==> config.mk <==
export PLATFORM = ihp-sg13g2
export DESIGN_NAME = fetch_stall_responder
export DESIGN_NICKNAME = d
export VERILOG_FILES = /design/src/rtl/fetch_stall_responder.sv
export SDC_FILE = /design/constraint.sdc
export NUM_CORES = 1
export LEC_CHECK = 0
export BUFFER_PORTS_ARGS = -buffer_cell sg13g2_buf_4
export CORE_UTILIZATION = 40
export CTS_CLUSTER_SIZE = 7
export DETAILED_ROUTE_END_ITERATION = 8
export MAX_ROUTING_LAYER = Metal4
export PLACE_DENSITY_LB_ADDON = 0.12
export SYNTH_ARGS = -nofsm -noshare
export SYNTH_HDL_FRONTEND = slang
export SYNTH_SLANG_ARGS = --single-unit
==> constraint.sdc <==
create_clock -name clk -period 2.7 [get_ports clk]
set_input_delay 0.27 -clock clk [delete_from_list [all_inputs] [get_ports clk]]
set_output_delay 0.27 -clock clk [all_outputs]
set_load 0.01 [all_outputs]
==> src/rtl/fetch_stall_responder.sv <==
// Fetch-stage stall responder: owns the PC and IF/ID register, honours stall/flush requests.
// Optional stall cycle counter output enabled by defining STALL_PERF_CNT_EN.
module fetch_stall_responder #(
    parameter logic [31:0] RESET_PC  = 32'h0000_0000,
    parameter int          CNT_W     = 4,
    parameter logic [31:0] NOP_INSTR = 32'h0000_0000
) (
    input  logic             clk,
    input  logic             rst,
    input  logic             stall_req,
    input  logic [CNT_W-1:0] stall_len,
    input  logic             flush,
    input  logic [31:0]      branch_target,
    input  logic [31:0]      instr_in,
    output logic [31:0]      pc,
    output logic [31:0]      ifid_instr,
    output logic [31:0]      ifid_pc4,
    output logic             ifid_valid,
    output logic             stall_ack,
`ifdef STALL_PERF_CNT_EN
    output logic [31:0]      stall_cycles,
`endif
    output logic             stall_active
);

    typedef enum logic {RUN = 1'b0, HOLD = 1'b1} state_t;

    state_t           state;
    logic [CNT_W-1:0] hold_cnt;
    logic [CNT_W-1:0] eff_len_m1;
    logic [CNT_W-1:0] cnt_m1;
    logic [CNT_W-1:0] ext_cnt;
    logic [31:0]      pc_plus4;

    // A zero-length request still freezes one edge, so L-1 is 0 for both 0 and 1.
    always_comb begin
        eff_len_m1 = (stall_len == '0) ? '0 : stall_len - 1'b1;
        cnt_m1     = (hold_cnt == '0) ? '0 : hold_cnt - 1'b1;
        ext_cnt    = (cnt_m1 > eff_len_m1) ? cnt_m1 : eff_len_m1;
        pc_plus4   = pc + 32'd4;
    end

    assign stall_active = (state == HOLD) | stall_req;

    always_ff @(posedge clk or posedge rst) begin
        if (rst) begin
            pc         <= RESET_PC;
            ifid_instr <= NOP_INSTR;
            ifid_pc4   <= '0;
            ifid_valid <= 1'b0;
            stall_ack  <= 1'b0;
            hold_cnt   <= '0;
            state      <= RUN;
        end else if (flush) begin
            pc         <= branch_target;
            ifid_instr <= NOP_INSTR;
            ifid_pc4   <= '0;
            ifid_valid <= 1'b0;
            stall_ack  <= 1'b0;
            hold_cnt   <= '0;
            state      <= RUN;
        end else begin
            case (state)
                RUN: begin
                    if (stall_req) begin
                        stall_ack <= 1'b1;
                        if (eff_len_m1 != '0) begin
                            hold_cnt <= eff_len_m1;
                            state    <= HOLD;
                        end
                    end else begin
                        pc         <= pc_plus4;
                        ifid_instr <= instr_in;
                        ifid_pc4   <= pc_plus4;
                        ifid_valid <= 1'b1;
                        stall_ack  <= 1'b0;
                    end
                end
                HOLD: begin
                    if (stall_req) begin
                        // Extension keeps whichever remaining hold is longer.
                        stall_ack <= 1'b1;
                        hold_cnt  <= ext_cnt;
                        if (ext_cnt == '0) begin
                            state <= RUN;
                        end
                    end else begin
                        stall_ack <= 1'b0;
                        hold_cnt  <= cnt_m1;
                        if (hold_cnt <= 1) begin
                            state <= RUN;
                        end
                    end
                end
                default: begin
                    state    <= RUN;
                    hold_cnt <= '0;
                end
            endcase
        end
    end

`ifdef STALL_PERF_CNT_EN
    always_ff @(posedge clk or posedge rst) begin
        if (rst) begin
            stall_cycles <= '0;
        end else if (stall_active && !flush && (stall_cycles != 32'hFFFF_FFFF)) begin
            stall_cycles <= stall_cycles + 32'd1;
        end
    end
`endif

endmodule
==> ihp-sg13g2_excerpts/config.mk <==
# Excerpt of ihp-sg13g2/config.mk
# The design's config.mk overrides what is set with ?=.
export DONT_USE_CELLS += \
sg13g2_lgcp_1 \
sg13g2_sighold \
sg13g2_slgcp_1 \
sg13g2_dfrbp_2
export CORE_MARGIN ?= 17.5
export PLACE_DENSITY ?= 0.65
export MIN_ROUTING_LAYER    ?= Metal2
export MAX_ROUTING_LAYER    ?= Metal5
==> ihp-sg13g2_excerpts/tech.lef <==
# Excerpt of ihp-sg13g2/lef/sg13g2_tech.lef
LAYER Metal2
  TYPE ROUTING ;
  DIRECTION VERTICAL ;
  PITCH 0.48 ;
  WIDTH 0.20 ;
END Metal2
LAYER Metal3
  TYPE ROUTING ;
  DIRECTION HORIZONTAL ;
  PITCH 0.42 ;
  WIDTH 0.20 ;
END Metal3
LAYER Metal4
  TYPE ROUTING ;
  DIRECTION VERTICAL ;
  PITCH 0.48 ;
  WIDTH 0.20 ;
END Metal4
LAYER Metal5
  TYPE ROUTING ;
  DIRECTION HORIZONTAL ;
  PITCH 0.42 ;
  WIDTH 0.20 ;
END Metal5
# Excerpt of ihp-sg13g2/lef/sg13g2_stdcell.lef
SITE CoreSite
  CLASS CORE ;
  SIZE 0.48 BY 3.78 ;
END CoreSite
==> ihp-sg13g2_excerpts/setRC.tcl <==
# Excerpt of ihp-sg13g2/setRC.tcl
# Resistance in kohm and capacitance in pF, per um of wire. Final timing uses extracted values instead.
set_layer_rc -layer Metal2 -resistance 2.53519E-03 -capacitance 1.69121E-04
set_layer_rc -layer Metal3 -resistance 1.54329E-03 -capacitance 1.82832E-04
set_layer_rc -layer Metal4 -resistance 6.31424E-04 -capacitance 1.66454E-04
set_layer_rc -layer Metal5 -resistance 6.84051E-04 -capacitance 8.57431E-05
set_wire_rc -signal -resistance 2.07259E-03 -capacitance 1.73072E-04
set_wire_rc -clock -resistance 2.48603E-03 -capacitance 1.44812E-04
==> ihp-sg13g2_excerpts/cells.lib <==
/* Excerpt of the cell library that the flow read, with its values unchanged. Cells: for some kinds
   of gate, the type with the most instances after synthesis of the first run. Some cells of the
   worst setup path after layout of the first run are included. Delay tables are given for some arcs
   of that path, cut to the rows and columns near its slews and loads. The other tables are samples,
   cut to their first index points. Everything else is left out. */
/* ihp-sg13g2/lib/sg13g2_stdcell_typ_1p20V_25C.lib */
library (sg13g2_stdcell_typ_1p20V_25C) {
  delay_model : table_lookup;
  capacitive_load_unit (1,pf);
  leakage_power_unit : "1pW";
  time_unit : "1ns";
  voltage_unit : "1V";
  nom_temperature : 25;
  nom_voltage : 1.2;
  operating_conditions (sg13g2_stdcell_typ_1p20V_25C) {
    process : 1;
    temperature : 25;
    voltage : 1.2;
  }
  power_lut_template (POWER_7x7ds1) {
    variable_1 : input_transition_time;
    variable_2 : total_output_net_capacitance;
  }
  lu_table_template (TIMING_DELAY_7x7ds1) {
    variable_1 : input_net_transition;
    variable_2 : total_output_net_capacitance;
  }
  power_lut_template (passive_POWER_7x1ds1) {
    variable_1 : input_transition_time;
  }
  cell (sg13g2_a21oi_1) {
    area : 9.072;
    cell_leakage_power : 114.477;
    pin (Y) {
      direction : "output";
      function : "!((A1*A2)+B1)";
    }
    pin (A1) {
      direction : "input";
      capacitance : 0.00301392;
    }
    pin (A2) {
      direction : "input";
      capacitance : 0.00304949;
    }
    pin (B1) {
      direction : "input";
      capacitance : 0.00287829;
    }
  }
  cell (sg13g2_buf_1) {
    area : 7.2576;
    pin (X) {
      direction : "output";
      function : "A";
      timing () {
        related_pin : "A";
        timing_sense : positive_unate;
        timing_type : combinational;
        cell_rise (TIMING_DELAY_7x7ds1) {
          index_1 ("0.0966, 0.174, 0.3294");
          index_2 ("0.0234, 0.039");
          values ( \
            "0.149228, 0.192875", \
            "0.170779, 0.214343", \
            "0.202704, 0.246186" \
          );
        }
      }
    }
    pin (A) {
      direction : "input";
      capacitance : 0.00226339;
    }
  }
  cell (sg13g2_dfrbpq_1) {
    area : 48.9888;
    cell_leakage_power : 510.516;
    pin (Q) {
      direction : "output";
      function : "IQ";
      timing () {
        related_pin : "CLK";
        timing_sense : non_unate;
        timing_type : rising_edge;
        cell_rise (TIMING_DELAY_7x7ds1) {
          index_1 ("0.0186, 0.0966");
          index_2 ("0.0234, 0.039");
          values ( \
            "0.221556, 0.264872", \
            "0.259702, 0.303134" \
          );
        }
      }
    }
    pin (CLK) {
      direction : "input";
      capacitance : 0.00276968;
      internal_power () {
        rise_power (passive_POWER_7x1ds1) {
          index_1 ("0.0186, 0.0966, 0.174");
          values ( \
            "0.0110468, 0.0106605, 0.0106869" \
          );
        }
      }
    }
    pin (D) {
      direction : "input";
      capacitance : 0.00141962;
    }
    pin (RESET_B) {
      direction : "input";
      capacitance : 0.00508666;
    }
    ff (IQ,IQN) {
      clear : "RESET_B'";
      clocked_on : "CLK";
      next_state : "D";
    }
  }
  cell (sg13g2_nand2_1) {
    area : 7.2576;
    cell_leakage_power : 81.2456;
    pin (Y) {
      direction : "output";
      function : "!(A*B)";
      internal_power () {
        related_pin : "B";
        rise_power (POWER_7x7ds1) {
          index_1 ("0.0186, 0.0966, 0.174");
          index_2 ("0.001, 0.0234, 0.039");
          values ( \
            "0.00191815, 0.00206323, 0.00203896", \
            "0.00176814, 0.00192937, 0.00193448", \
            "0.00188254, 0.00186873, 0.00190522" \
          );
        }
      }
    }
    pin (A) {
      direction : "input";
      capacitance : 0.00288593;
    }
    pin (B) {
      direction : "input";
      capacitance : 0.00297812;
    }
  }
  cell (sg13g2_nand3_1) {
    area : 9.072;
    pin (Y) {
      direction : "output";
      function : "!(A*B*C)";
      timing () {
        related_pin : "A";
        timing_sense : negative_unate;
        timing_type : combinational;
        cell_fall (TIMING_DELAY_7x7ds1) {
          index_1 ("0.0966, 0.174, 0.3294");
          index_2 ("0.001, 0.0234, 0.039");
          values ( \
            "0.0694206, 0.217081, 0.310674", \
            "0.0856332, 0.252329, 0.347774", \
            "0.108146, 0.311207, 0.416124" \
          );
        }
      }
    }
    pin (A) {
      direction : "input";
      capacitance : 0.00287977;
    }
    pin (B) {
      direction : "input";
      capacitance : 0.00300949;
    }
    pin (C) {
      direction : "input";
      capacitance : 0.00297917;
    }
  }
  cell (sg13g2_nor2_1) {
    area : 7.2576;
    cell_leakage_power : 82.9235;
    pin (Y) {
      direction : "output";
      function : "!(A+B)";
    }
    pin (A) {
      direction : "input";
      capacitance : 0.00304068;
    }
    pin (B) {
      direction : "input";
      capacitance : 0.00291906;
    }
  }
  cell (sg13g2_o21ai_1) {
    area : 9.072;
    cell_leakage_power : 126.64;
    pin (Y) {
      direction : "output";
      function : "!((A1+A2)*B1)";
      timing () {
        related_pin : "A2";
        timing_sense : negative_unate;
        timing_type : combinational;
        cell_rise (TIMING_DELAY_7x7ds1) {
          index_1 ("0.0186, 0.0966");
          index_2 ("0.001, 0.0234");
          values ( \
            "0.0584838, 0.216364", \
            "0.0878974, 0.251992" \
          );
        }
      }
    }
    pin (A1) {
      direction : "input";
      capacitance : 0.00337155;
    }
    pin (A2) {
      direction : "input";
      capacitance : 0.0033406;
    }
    pin (B1) {
      direction : "input";
      capacitance : 0.00320963;
    }
  }
}
# --- Word level (Yosys, flattened, before mapping) ---
# Index checks and enable logic that the tools add are counted.
op_classes:
  n_eq_ne: 4
  magnitude_cmp: 2
  n_mux: 27
  bitwise: 2
  n_addsub: 3
  n_reduce_logical: 6
op_table:
  columns: ["operator", "n"]
  rows:
  - ["32-bit two-way mux", 7]
  - ["32-bit by 3-bit adder with 32-bit output (second input constant)", 1]
  - ["4-bit two-way mux", 7]
  - ["4-bit logical NOT", 3]
  - ["1-bit two-way mux", 11]
  - ["4-bit one-hot mux with 2 select lines", 1]
  - ["4-bit by 1-bit subtractor with 4-bit output (second input constant)", 2]
  - ["3-bit inequality test (second input constant)", 2]
  - ["4-bit greater-than comparator", 1]
  - ["4-bit by 1-bit less-or-equal comparator with 1-bit output (second input constant)", 1]
  - ["2-bit AND reduction", 2]
  - ["4-bit nonzero test", 1]
  - ["2-bit by 1-bit inequality test with 1-bit output (second input constant)", 1]
  - ["2-bit inequality test (second input constant)", 1]
  - ["1-bit one-hot mux with 2 select lines", 1]
  - ["1-bit NOT", 1]
  - ["1-bit OR", 1]
totals:
  in_bits: 72
  word_cells: 51
  output_inout_bits: 99
  register_bits: 103

# --- Logic depth before layout (Yosys ltp) ---
# Gate-level depths: netlist of the first run.
depth:
  ltp_word: 9
  ltp_mapped: 9
  depth_no_buf: 6

# --- Worst setup path before layout of the first run ---
# OpenSTA, ideal clock, no wires.
synth_timing:
  path_kind: "reg2reg"
  start: "reg pc[2]"
  end: "reg pc[21]"
  setup_ns: 0.128
  setup_slack_ns: 1.331
  arrival_time_ns: 1.241
  required_time_ns: 2.572
  period_less_slack_ns: 1.369
  path_buffers: 3
  path_stages_with_launch: 10
  path_cell_list: "dfrbpq_1 > buf_16 > nand3_1 > nor3_2 > buf_8 > and2_2 > buf_8 > nand4_1 > xor2_1 > o21ai_1"
synth_via:
  elab_chain_len: 4
synth_lines:
  columns: ["item", "line", "source"]
  rows:
  - ["start: declaration", "15", "output logic [31:0] pc,"]
  - ["start signal: assignment", "55", "pc <= branch_target;"]
  - ["start signal: assignment", "72", "pc <= pc_plus4;"]
  - ["32-bit by 3-bit adder with 32-bit output", "40", "pc_plus4 = pc + 32'd4;"]
  - ["32-bit two-way mux", "65", "if (stall_req) begin"]
  - ["32-bit two-way mux", "63", "case (state)"]
  - ["32-bit two-way mux", "54", "end else if (flush) begin"]
# Every way passes these cells. The select of a mux whose other input is x is not followed.
# A chain may end at the register's enable or synchronous reset.

# --- Worst setup path after layout of the first run ---
layout_timing:
  start: "reg pc[2]"
  end: "reg pc[14]"
# The elaborated chain is that of the path after synthesis.

# --- The excerpt's cells in the synthesized netlist of the first run ---
synth_cell_usage:
  columns: ["cell", "n", "total_area_um2"]
  rows:
  - ["nand2_1", 137, 994.3]
  - ["dfrbpq_1", 103, 5045.8]
  - ["o21ai_1", 60, 544.3]
  - ["a21oi_1", 57, 517.1]
  - ["nor2_1", 45, 326.6]
  - ["buf_1", 36, 261.3]
  - ["nand3_1", 21, 190.5]
  - ["other types (27)", 183, 2251.5]
  - ["all cells", 642, 10131.5]

# --- Slew, load and delay along the final worst setup path of the first run ---
# With extracted wires. A load is pins plus wire; the timer also models wire resistance, so a delay can differ from the table's value at that load.
layout_launch:
  path_kind: "reg2reg"
  launch_clk_at_ns: 0.2920
layout_path_arcs:
  columns: ["cell", "pins", "edge_in_out", "input_wire_delay_ns", "input_slew_ns", "load_pF", "cell_delay_ns"]
  rows:
  - ["dfrbpq_1", "CLK -> Q", "rise -> rise", 0.0000, 0.0297, 0.0368, 0.2638]
  - ["nand3_1", "A -> Y", "rise -> fall", 0.0006, 0.1542, 0.0193, 0.2134]
  - ["nor3_2", "B -> Y", "fall -> rise", 0.0002, 0.1933, 0.0251, 0.2241]
  - ["buf_1", "A -> X", "rise -> rise", 0.0002, 0.1977, 0.0342, 0.2055]
  - ["and4_1", "D -> X", "rise -> rise", 0.0006, 0.1457, 0.0224, 0.2607]
  - ["nand4_1", "D -> Y", "rise -> fall", 0.0003, 0.1154, 0.0058, 0.1518]
  - ["xor2_1", "B -> X", "fall -> fall", 0.0000, 0.1152, 0.0044, 0.1267]
  - ["o21ai_1", "A2 -> Y", "fall -> rise", 0.0000, 0.0614, 0.0016, 0.0788]
layout_capture:
  arrival_time_ns: 1.8187
  required_time_ns: 2.8686
  setup_slack_ns: 1.0499

==> results of run 1 <==
==> layout by cell type (no fill, tap or decap), types with 5 or more instances in the layout <==
cell type / Yosys / routed
a21oi_1: 57 / 57
a221oi_1: 7 / 7
and2_1: 9 / 9
and3_1: 7 / 7
buf_1: 36 / 72
buf_16: 1 / 16
buf_4: 4 / 170
dfrbpq_1: 103 / 103
inv_1: 15 / 24
nand2_1: 137 / 137
nand3_1: 21 / 21
nand4_1: 8 / 8
nor2_1: 45 / 45
nor2b_1: 8 / 8
nor3_1: 20 / 20
nor4_1: 5 / 5
o21ai_1: 60 / 60
xnor2_1: 25 / 25
xor2_1: 31 / 31
==> cell usage after synthesis (all sizes together) <==
library cell,number
or4,1
dfrbpq,103
a221oi,7
and4,4
nand3,21
or3,2
nand4,8
nor4,6
nor2b,9
xor2,31
mux2,2
nand2b,2
a21oi,57
buf,54
a22oi,4
nor3,24
and3,7
nor2,45
or2,4
xnor2,25
and2,10
o21ai,60
nand2,137
inv,15
a21o,4
==> logic make-up after synthesis <==
group / count (synthesis) / share of synthesized area (%)
simple gates: 280 / 23.12
compound gates: 132 / 12.41
flops: 103 / 49.80
buf+inv: 69 / 6.286
xor+xnor: 56 / 8.023
mux: 2 / 0.3582
==> final timing paths <==
kind / endpoint / slack [ns] / start / cells past startpoint
worst max-delay path: pc[14]$_DFFE_PP0P_ / 1.05 / pc[2]$_DFFE_PP0P_ / 7
worst min-delay path: pc[16]$_DFFE_PP0P_ / 0.14 / branch_target[16] / 3
worst max register to register: pc[14]$_DFFE_PP0P_ / 1.05 / pc[2]$_DFFE_PP0P_ / 7
worst min register to register: ifid_pc4[11]$_DFFE_PP0P_ / 0.28 / ifid_pc4[11]$_DFFE_PP0P_ / 2
max in group asynchronous: ifid_instr[29]$_DFFE_PP0P_ / 1.62 / rst / 5
min in group asynchronous: ifid_instr[6]$_DFFE_PP0P_ / 0.38 / rst / 2
==> sequential cells by signal, indices dropped and copies added, names as in the netlist <==
signal      count
ifid_pc4       32
pc             32
stall_ack       1
hold_cnt        4
ifid_valid      1
state           1
ifid_instr     32
==> layer usage <==
metal,vias to the layer above,track usage [%],wire length (um),share of wire [%]
Metal2,2318,20.43,12310,52
Metal5,-,-,0,0
Metal3,61,14.01,10890,46
Metal1,2654,-,-,-
Metal4,0,0.02364,384,1.6
==> through the flow <==
step / util (%) / area (sq um) / power [W] / hold slack, ns / setup WS (ns)
after CTS: 54.31 / 13370 / 0.004480 / 0.1161 / 1.046
after global placement: 51.07 / 12580 / 0.003107 / 0.2774 / 1.075
final: 54.31 / 13370 / 0.004442 / 0.1365 / 1.050
after detailed placement: 51.07 / 12580 / 0.003120 / 0.2804 / 1.044
after floorplan: - / 10130 / 0.002765 / 0.2872 / 0.4504
after global routing: 54.31 / 13370 / 0.004625 / 0.1113 / 0.8757
==> power groups by stage <==
stage	registers (W)	clock network, W	logic, W
final	0.00237	0.00135	0.000723
after global routing	0.00239	0.00143	0.000808
after CTS	0.00237	0.00137	0.000734
after detailed placement	0.00239	0	0.000730
after global placement	0.00239	0	0.000719
after floorplan	0.00239	0	0.000380
==> worst reg2reg max path: stages (launching register included) <==
cell      delay [ns]
dfrbpq_1        0.26
nand3_1         0.21
nor3_2          0.22
buf_1           0.21
and4_1          0.26
nand4_1         0.15
xor2_1          0.13
o21ai_1         0.08
==> area by class of cell <==
type	count	area (sq um)	share of cell area [%]
Inverter	15	81.65	0.6105
Clock inverter	9	48.99	0.3663
Clock buffer	17	749.3	5.603
Timing Repair Buffer	243	2999	22.43
Multi-Input combinational cell	470	4449	33.27
Sequential cell	103	5046	37.73
==> results by group, run 1 <==
Cells and area
  • Area Growth Syn to Fin: 32.00%
  • Diode count: 0
  • Fillers: roughly 1.4k
  • Share of layout cells above drive strength 1: between 20% and 30%
  • Layout Cells excl Fill: between 800 and 900
  • Net count, final: between 900 and 1k

CTS
  • CTS tree: built
  • Inserted Clock Buffers: 17
  • Clk sinks: approximately 100
  • Hold-fix buffers, CTS: 0
  • Htree depth: 4
  • Post-CTS sizing: 0
  • Clock transition at path regs: 0.03 ns
  • CTS root buf: buf_8
  • Post-CTS setup buffer count: 0
  • Worst skew pair latency: about 0.29 ns
  • Max Root-Sink Buffers: 2

Power and ir drop
  • Worst IR Drop VDD: ~0.0088 V
  • P_int: 0.003518 W
  • Clk pwr share: 30.4%
  • Sequential share of power: a little over half
  • Sw Pwr: approximately 0.00092 W
  • P_leak: roughly 790 nW
  • PwrDens: about 330 mW/mm^2
  • Net Sw Frac: approximately a fifth
  • Part of the power in combinational logic: ~16%

Yosys
  • Post-Syn Nets: 714
  • Yosys cell types: 34
  • Mapped Avg Cell Area: between 15 and 20 sq um
  • Syn Inst Count: approximately 640
  • Top cells by area, synth: dfrbpq_1 (50%), nand2_1 (9.8%), o21ai_1 (5.4%), a21oi_1 (5.1%), xor2_1 (4.4%)
  • Synthesized cell area: between 0.01 and 0.015 sq mm
  • Sequential element share of the synthesized area: 49.80%
  • Syn. warnings: 1
  • Synth Register Bits: ~100
  • Yosys top cell by area: dfrbpq_1
  • Share of the synthesized area in the top cell type: 49.80%

Floorplan
  • Core area: approximately 0.025 sq mm
  • Initial Util: 41.15%
  • Top Ports: roughly 170
  • Die width: ~190 um
  • Die height: between 150 and 200 um
  • Number of well taps: 0
  • Die area: ~0.038 sq mm
  • Num rows: just over 40

Timing
  • Number of max-fanout violations in the final report: 1
  • Min Tclk post-route: 1.650 ns
  • Total negative slack: 0 ns
  • Final hold viol count: 0
  • Setup violators final: 0
  • Slew HR: between 80% and 90%
  • RSZ-0062 raised after global routing: no
  • Max Clock Freq: just over 600 MHz
  • Crit share post-route: around 61%
  • Slew @ Worst Pin: roughly 0.44 ns
  • Worst Skew: 0.002950 ns
  • Max-slew violations: 0

Worst setup path
  • CP Buf/Inv Count: 1
  • Critical path fanouts, max: 8
  • Arr. time, crit path: between 1.5 and 2 ns
  • Cell family with most CP delay: simple AND/OR/NAND/NOR gates
  • Critical path type: register to register
  • Worst setup EP type: register
  • Critical path's slowest cell: dfrbpq_1
  • CP required: about 2.9 ns
  • Crit path largest cell delay: 0.26 ns
  • Critical Path, Cell by Cell: nand3_1 > nor3_2 > buf_1 > and4_1 > nand4_1 > xor2_1 > o21ai_1
  • Critical Path Start Type: register

Routing
  • Detail Route Antenna Nets: 0
  • DR DRC count: 0
  • Drt initial violations: roughly 280
  • DRT Pass-1 Iters: 6
  • Wire per inst: 27.52 um
  • Routed Wire Length: between 20 and 25 mm
  • Via count: a little over 5k
  • DR vias/cell: 5.873

Status
  • Failing checks: fanout limit
  • Status: finished with violations

Job
  • Total of max-cap violations: 0

Global route
  • Total gr overflow: 0
  • Largest net degree at the start of global routing: 17
  • Vias in the first global route: between 5k and 6k
  • GRT Util Overall: between 10% and 20%
  • Initial antenna violation count: 0
  • First-pass GRT wire length: ~37 mm

Worst hold path
  • Hold Crit Class: input pin to register

Placement
  • Port bufs: 170
  • Placer Congestion: 0.6657
  • HPWL Detailed: 19.28 mm
  • Placed Cells: just over 800
Power figures use the tool's default switching activity.
==> inputs of run 2 (changes only) <==
==> constraint.sdc (replaced) <==
create_clock -name clk -period 1.67 [get_ports clk]
set_input_delay 0.167 -clock clk [delete_from_list [all_inputs] [get_ports clk]]
set_output_delay 0.167 -clock clk [all_outputs]
set_load 0.01 [all_outputs]
==> results by group, run 2 (synthesized netlist as in run 1, its figures left out) <==
Status
  • Status: finished with violations
  • Failing checks: fanout limit

Placement
  • Placed Cells: around 850
  • Pre-CTS setup slack: ~0.15 ns
  • HPWL Detailed: about 19 mm
  • Placer Congestion: 0.6635
  • Port bufs: 170

Global route
  • Initial antenna violation count: 0
  • GRT Util Overall: 11.16%
  • Total gr overflow: 0
  • Largest net degree at the start of global routing: 17
  • Vias in the first global route: roughly 5.3k
  • First-pass GRT wire length: approximately 35 mm

CTS
  • Htree depth: 4
  • Max Root-Sink Buffers: 2
  • CTS root buf: buf_8
  • Clock transition at path regs: 0.03 ns
  • Hold-fix buffers, CTS: 0
  • Inserted Clock Buffers: 17
  • Clk sinks: between 100 and 150
  • CTS tree: built
  • Worst skew pair latency: approximately 0.30 ns

Power and ir drop
  • Power Total: a little over 0.007 W
  • Worst IR Drop VDD: between 0.02 and 0.025 V
  • PwrDens: 531.9 mW/mm^2
  • P_leak: about 790 nW

Cells and area
  • Area occupied by multi-input gates: 0.004449 sq mm
  • Share of layout cells above drive strength 1: about a quarter
  • Final Core Density: a little over half
  • Net count, final: 940
  • Most frequent cells in the layout: buf_4 (170), nand2_1 (137), dfrbpq_1 (103)
  • Reg area: just over 0.005 sq mm
  • Layout Cells excl Fill: slightly below 900
  • Area Growth Syn to Fin: 33.43%
  • Fillers: between 1k and 1.5k
  • Diode count: 0
  • Regs by FF count: ifid_instr (32), ifid_pc4 (32), pc (32)
  • Commonest non-fill, non-tap cell in the layout: buf_4

Routing
  • DR vias/cell: 5.781
  • Routed Wire Length: approximately 23 mm
  • WL Metal4: 273 um
  • Detail Route Antenna Nets: 0
  • Metal2 WL: 11.96 mm
  • Wire per inst: between 20 and 30 um
  • DRT Pass-1 Iters: 4
  • DR DRC count: 0
  • Drt initial violations: roughly 320
  • Via count: approximately 5.1k
  • Routed wl Metal3: 10.74 mm

Worst hold path
  • Hold Crit Class: input pin to register

Worst setup path
  • CP Buf/Inv Count: 1
  • Critical Path Start Type: register
  • Crit path largest cell delay: approximately 0.27 ns
  • Arr. time, crit path: between 1.5 and 2 ns
  • Critical path type: register to register
  • Cell family with most CP delay: simple AND/OR/NAND/NOR gates
  • Critical path's slowest cell: and3_1
  • Critical Path, Cell by Cell: nand4_1 > nor4_2 > and3_1 > buf_1 > nand3_1 > xor2_1 > o21ai_1
  • CP required: 1.84 ns
  • Worst setup EP type: register
  • Critical path fanouts, max: 7

Floorplan
  • Top Ports: between 150 and 200
  • Core area: 0.02462 sq mm
  • Initial Util: between 40 and 50%
  • Die area: 0.03769 sq mm
  • Die width: approximately 190 um
  • Number of well taps: 0
  • Die height: roughly 190 um
  • Num rows: 41

Timing
  • Number of max-fanout violations in the final report: 1
  • Slew HR: slightly below 90%
  • Total negative slack: 0 ns
  • RSZ-0062 raised after global routing: no
  • Crit share post-route: a little over 90%
  • Max-slew violations: 0
  • Setup violators final: 0
  • Max Clock Freq: approximately 650 MHz
  • Worst Setup Slack, final: roughly 0.13 ns
  • Slew @ Worst Pin: 0.3067 ns
  • Final hold viol count: 0
  • Min Tclk post-route: roughly 1.5 ns
  • Worst Skew: between 0.004 and 0.005 ns

Job
  • Total of max-cap violations: 0
==> run 2: repair_timing <==
| item | CTS | global route |
|---|---|---|
| gates resized for setup | 0 | 1 |
| endpoints found under the setup margin | 0 | 3 |
| setup buffers | 0 | 3 |
==> run 2: stage by stage <==
| step | hold WS (ns) | instance area (sq um) |
|---|---|---|
| finish | 0.03207 | 13520 |
| global route | 0.009249 | 13520 |
| CTS | 0.01425 | 13490 |
| detailed placement | 0.2815 | 12700 |
| global placement | 0.2818 | 12700 |
| floorplan | 0.2664 | 10130 |
==> run 2: cell type report <==
type / count / share of cell area (%)
sequential: 103 / 37.32
multi-input combinational: 470 / 32.91
timing repair buffer: 261 / 23.23
clock buffer: 17 / 5.543
inverter: 15 / 0.6308
clock inverter: 9 / 0.3624
==> run 2: path summary, 6_finish.rpt <==
check | startpoint | cells after the start | end | slack, ns
setup / recovery | pc[16]$_DFFE_PP0P_ | 7 | pc[31]$_DFFE_PP0P_ | 0.13
hold / removal | branch_target[21] | 3 | pc[21]$_DFFE_PP0P_ | 0.03
setup reg to reg | pc[16]$_DFFE_PP0P_ | 7 | pc[31]$_DFFE_PP0P_ | 0.13
hold reg to reg | ifid_pc4[16]$_DFFE_PP0P_ | 2 | ifid_pc4[16]$_DFFE_PP0P_ | 0.29
max in group asynchronous | rst | 4 | pc[19]$_DFFE_PP0P_ | 0.99
min in group asynchronous | rst | 3 | ifid_pc4[3]$_DFFE_PP0P_ | 0.30
==> run 2: power breakdown <==
group / internal, W / switching (W)
combinational: 0.000586 / 0.000613
clock: 0.00145 / 0.000725
sequential: 0.00367 / 0.000149
total: 0.00570 / 0.00149
==> run 2: worst reg2reg max path, delay by kind of cell, from the launching register on <==
family / cells / stage delay (ns)
xor gates and xnor gates: 1 / 0.12
buffers and inverters: 1 / 0.15
DFF: 1 / 0.26
AOI/OAI and AO/OA: 1 / 0.08
and+or+nand+nor: 4 / 0.80
==> run 2: routing by layer <==
| metal | share of wire [%] | track usage, % |
|---|---|---|
| Metal5 | 0 | - |
| Metal4 | 1.2 | 0 |
| Metal3 | 47 | 13.81 |
| Metal2 | 52 | 18.94 |
==> inputs of run 3 (changes only) <==
==> constraint.sdc (replaced) <==
create_clock -name clk -period 1.67 [get_ports clk]
set_input_delay 0.2505 -clock clk [delete_from_list [all_inputs] [get_ports clk]]
set_output_delay 0.2505 -clock clk [all_outputs]
set_load 0.01 [all_outputs]
==> results by group, run 3 (synthesized netlist as in run 1, its figures left out) <==
Cells and area
  • Area Growth Syn to Fin: 34.03%
  • Commonest non-fill, non-tap cell in the layout: buf_4
  • Reg area: slightly above 0.005 sq mm
  • Regs by FF count: ifid_instr (32), ifid_pc4 (32), pc (32)
  • Area occupied by multi-input gates: 0.004449 sq mm
  • Net count, final: ~950
  • Diode count: 0
  • Share of layout cells above drive strength 1: 23.41%
  • Layout Cells excl Fill: ~900
  • Most frequent cells in the layout: buf_4 (171), nand2_1 (137), dfrbpq_1 (103)
  • Fillers: 1377

Power and ir drop
  • Power Total: 0.007217 W
  • P_leak: a little under 800 nW
  • Worst IR Drop VDD: 0.005641 V
  • PwrDens: about 530 mW/mm^2

Floorplan
  • Top Ports: between 150 and 200
  • Initial Util: between 40% and 50%
  • Die area: between 0.03 and 0.04 sq mm
  • Die width: approximately 190 um
  • Core area: about 0.025 sq mm
  • Num rows: 41
  • Die height: approximately 190 um
  • Number of well taps: 0

Timing
  • Crit share post-route: 88.29%
  • Slew HR: between 80 and 90%
  • Max-slew violations: 0
  • Worst Skew: 0.03336 ns
  • Min Tclk post-route: 1.474 ns
  • Final hold viol count: 0
  • Hold WS: 0.09848 ns
  • Setup violators final: 0
  • RSZ-0062 raised after global routing: no
  • Max Clock Freq: 678.3 MHz
  • Slew @ Worst Pin: ~0.34 ns
  • Total negative slack: 0 ns
  • Number of max-fanout violations in the final report: 1
  • Worst Setup Slack, final: just under 0.2 ns

Worst hold path
  • Hold Crit Class: input pin to register

Routing
  • DR vias/cell: 5.830
  • DR DRC count: 0
  • DRT Pass-1 Iters: 4
  • Via count: approximately 5.1k
  • Drt initial violations: 309
  • Detail Route Antenna Nets: 0
  • Routed Wire Length: 23.50 mm
  • Wire per inst: approximately 27 um

Worst setup path
  • Critical Path, Cell by Cell: nand4_1 > nor4_2 > buf_2 > and3_1 > buf_1 > nand3_1 > xor2_1 > o21ai_1
  • Critical path type: register to register
  • Arr. time, crit path: 1.66 ns
  • Worst setup EP type: register
  • Crit path largest cell delay: between 0.2 and 0.3 ns
  • CP required: around 1.9 ns
  • Critical path's slowest cell: dfrbpq_1
  • Critical path fanouts, max: 7
  • Critical Path Start Type: register

Global route
  • GR Layer Usage Metal4: 0.05911%
  • Total gr overflow: 0
  • GR peak layer: Metal2
  • Metal3 Use GR: between 10% and 20%
  • GRT Util Overall: a little under an eighth
  • Largest net degree at the start of global routing: 17
  • Initial antenna violation count: 0
  • Metal2 Use GR: between 20% and 30%
  • Vias in the first global route: ~5.5k
  • First-pass GRT wire length: about 37 mm

Status
  • Status: finished with violations
  • Failing checks: fanout limit

CTS
  • Inserted Clock Buffers: 17
  • Max Root-Sink Buffers: 2
  • CTS root buf: buf_8
  • CTS tree: built
  • Clock transition at path regs: roughly 0.030 ns
  • Post-CTS sizing: 0
  • Clk sinks: ~100
  • Worst skew pair latency: about 0.31 ns
  • Htree depth: 4

Placement
  • Placed Cells: 849
  • Port bufs: 170
  • Pre-CTS setup slack: 0.1502 ns
  • HPWL Detailed: between 15 and 20 mm
  • Placer Congestion: 0.6564

Job
  • Total of max-cap violations: 0
-- run 3: worst paths after layout --
check | from | endpoint | slack (ns) | cells past startpoint
worst max-delay path | pc[16]$_DFFE_PP0P_ | pc[31]$_DFFE_PP0P_ | 0.20 | 8
worst min-delay path | branch_target[24] | pc[24]$_DFFE_PP0P_ | 0.1 | 3
worst max register to register | pc[16]$_DFFE_PP0P_ | pc[31]$_DFFE_PP0P_ | 0.20 | 8
worst min register to register | ifid_pc4[12]$_DFFE_PP0P_ | ifid_pc4[12]$_DFFE_PP0P_ | 0.29 | 2
max in group asynchronous | rst | ifid_instr[13]$_DFFE_PP0P_ | 0.95 | 5
min in group asynchronous | rst | ifid_instr[22]$_DFFE_PP0P_ | 0.21 | 2
-- run 3: layout make-up --
type / count / area share (%)
multi-input combinational: 470 / 32.76
clock buffer: 17 / 5.518
clock inverter: 9 / 0.3608
timing repair buffer: 266 / 23.58
inverter: 15 / 0.6146
sequential: 103 / 37.16
-- run 3: worst max-delay path, delay by kind of cell, from the launching register on --
kind | cells | cell delay, ns
simple gates | 4 | 0.63
buf+inv | 2 | 0.28
flops | 1 | 0.26
xor+xnor | 1 | 0.12
compound gates | 1 | 0.08
-- run 3: through the flow --
step	utilization (%)	instance area, sq um
after floorplan	-	10130
after global placement	51.75	12740
after detailed placement	51.75	12740
after CTS	54.99	13540
after global routing	55.15	13580
final	55.15	13580
-- run 3: layer usage --
metal	part of all wire, %	wire length [um]
Metal5	0	0
Metal2	51	12040
Metal4	1.8	425
Metal3	47	11040
-- run 3: report_power, final --
part / switching (W) / internal [W]
registers: 0.000148 / 0.00367
logic: 0.000626 / 0.000597
clock network: 0.000726 / 0.00145
-- run 3: repair_timing --
item	4_1_cts	5_1_grt
hold buffers	0	0
setup buffers	0	5
setup endpoints to repair	0	1
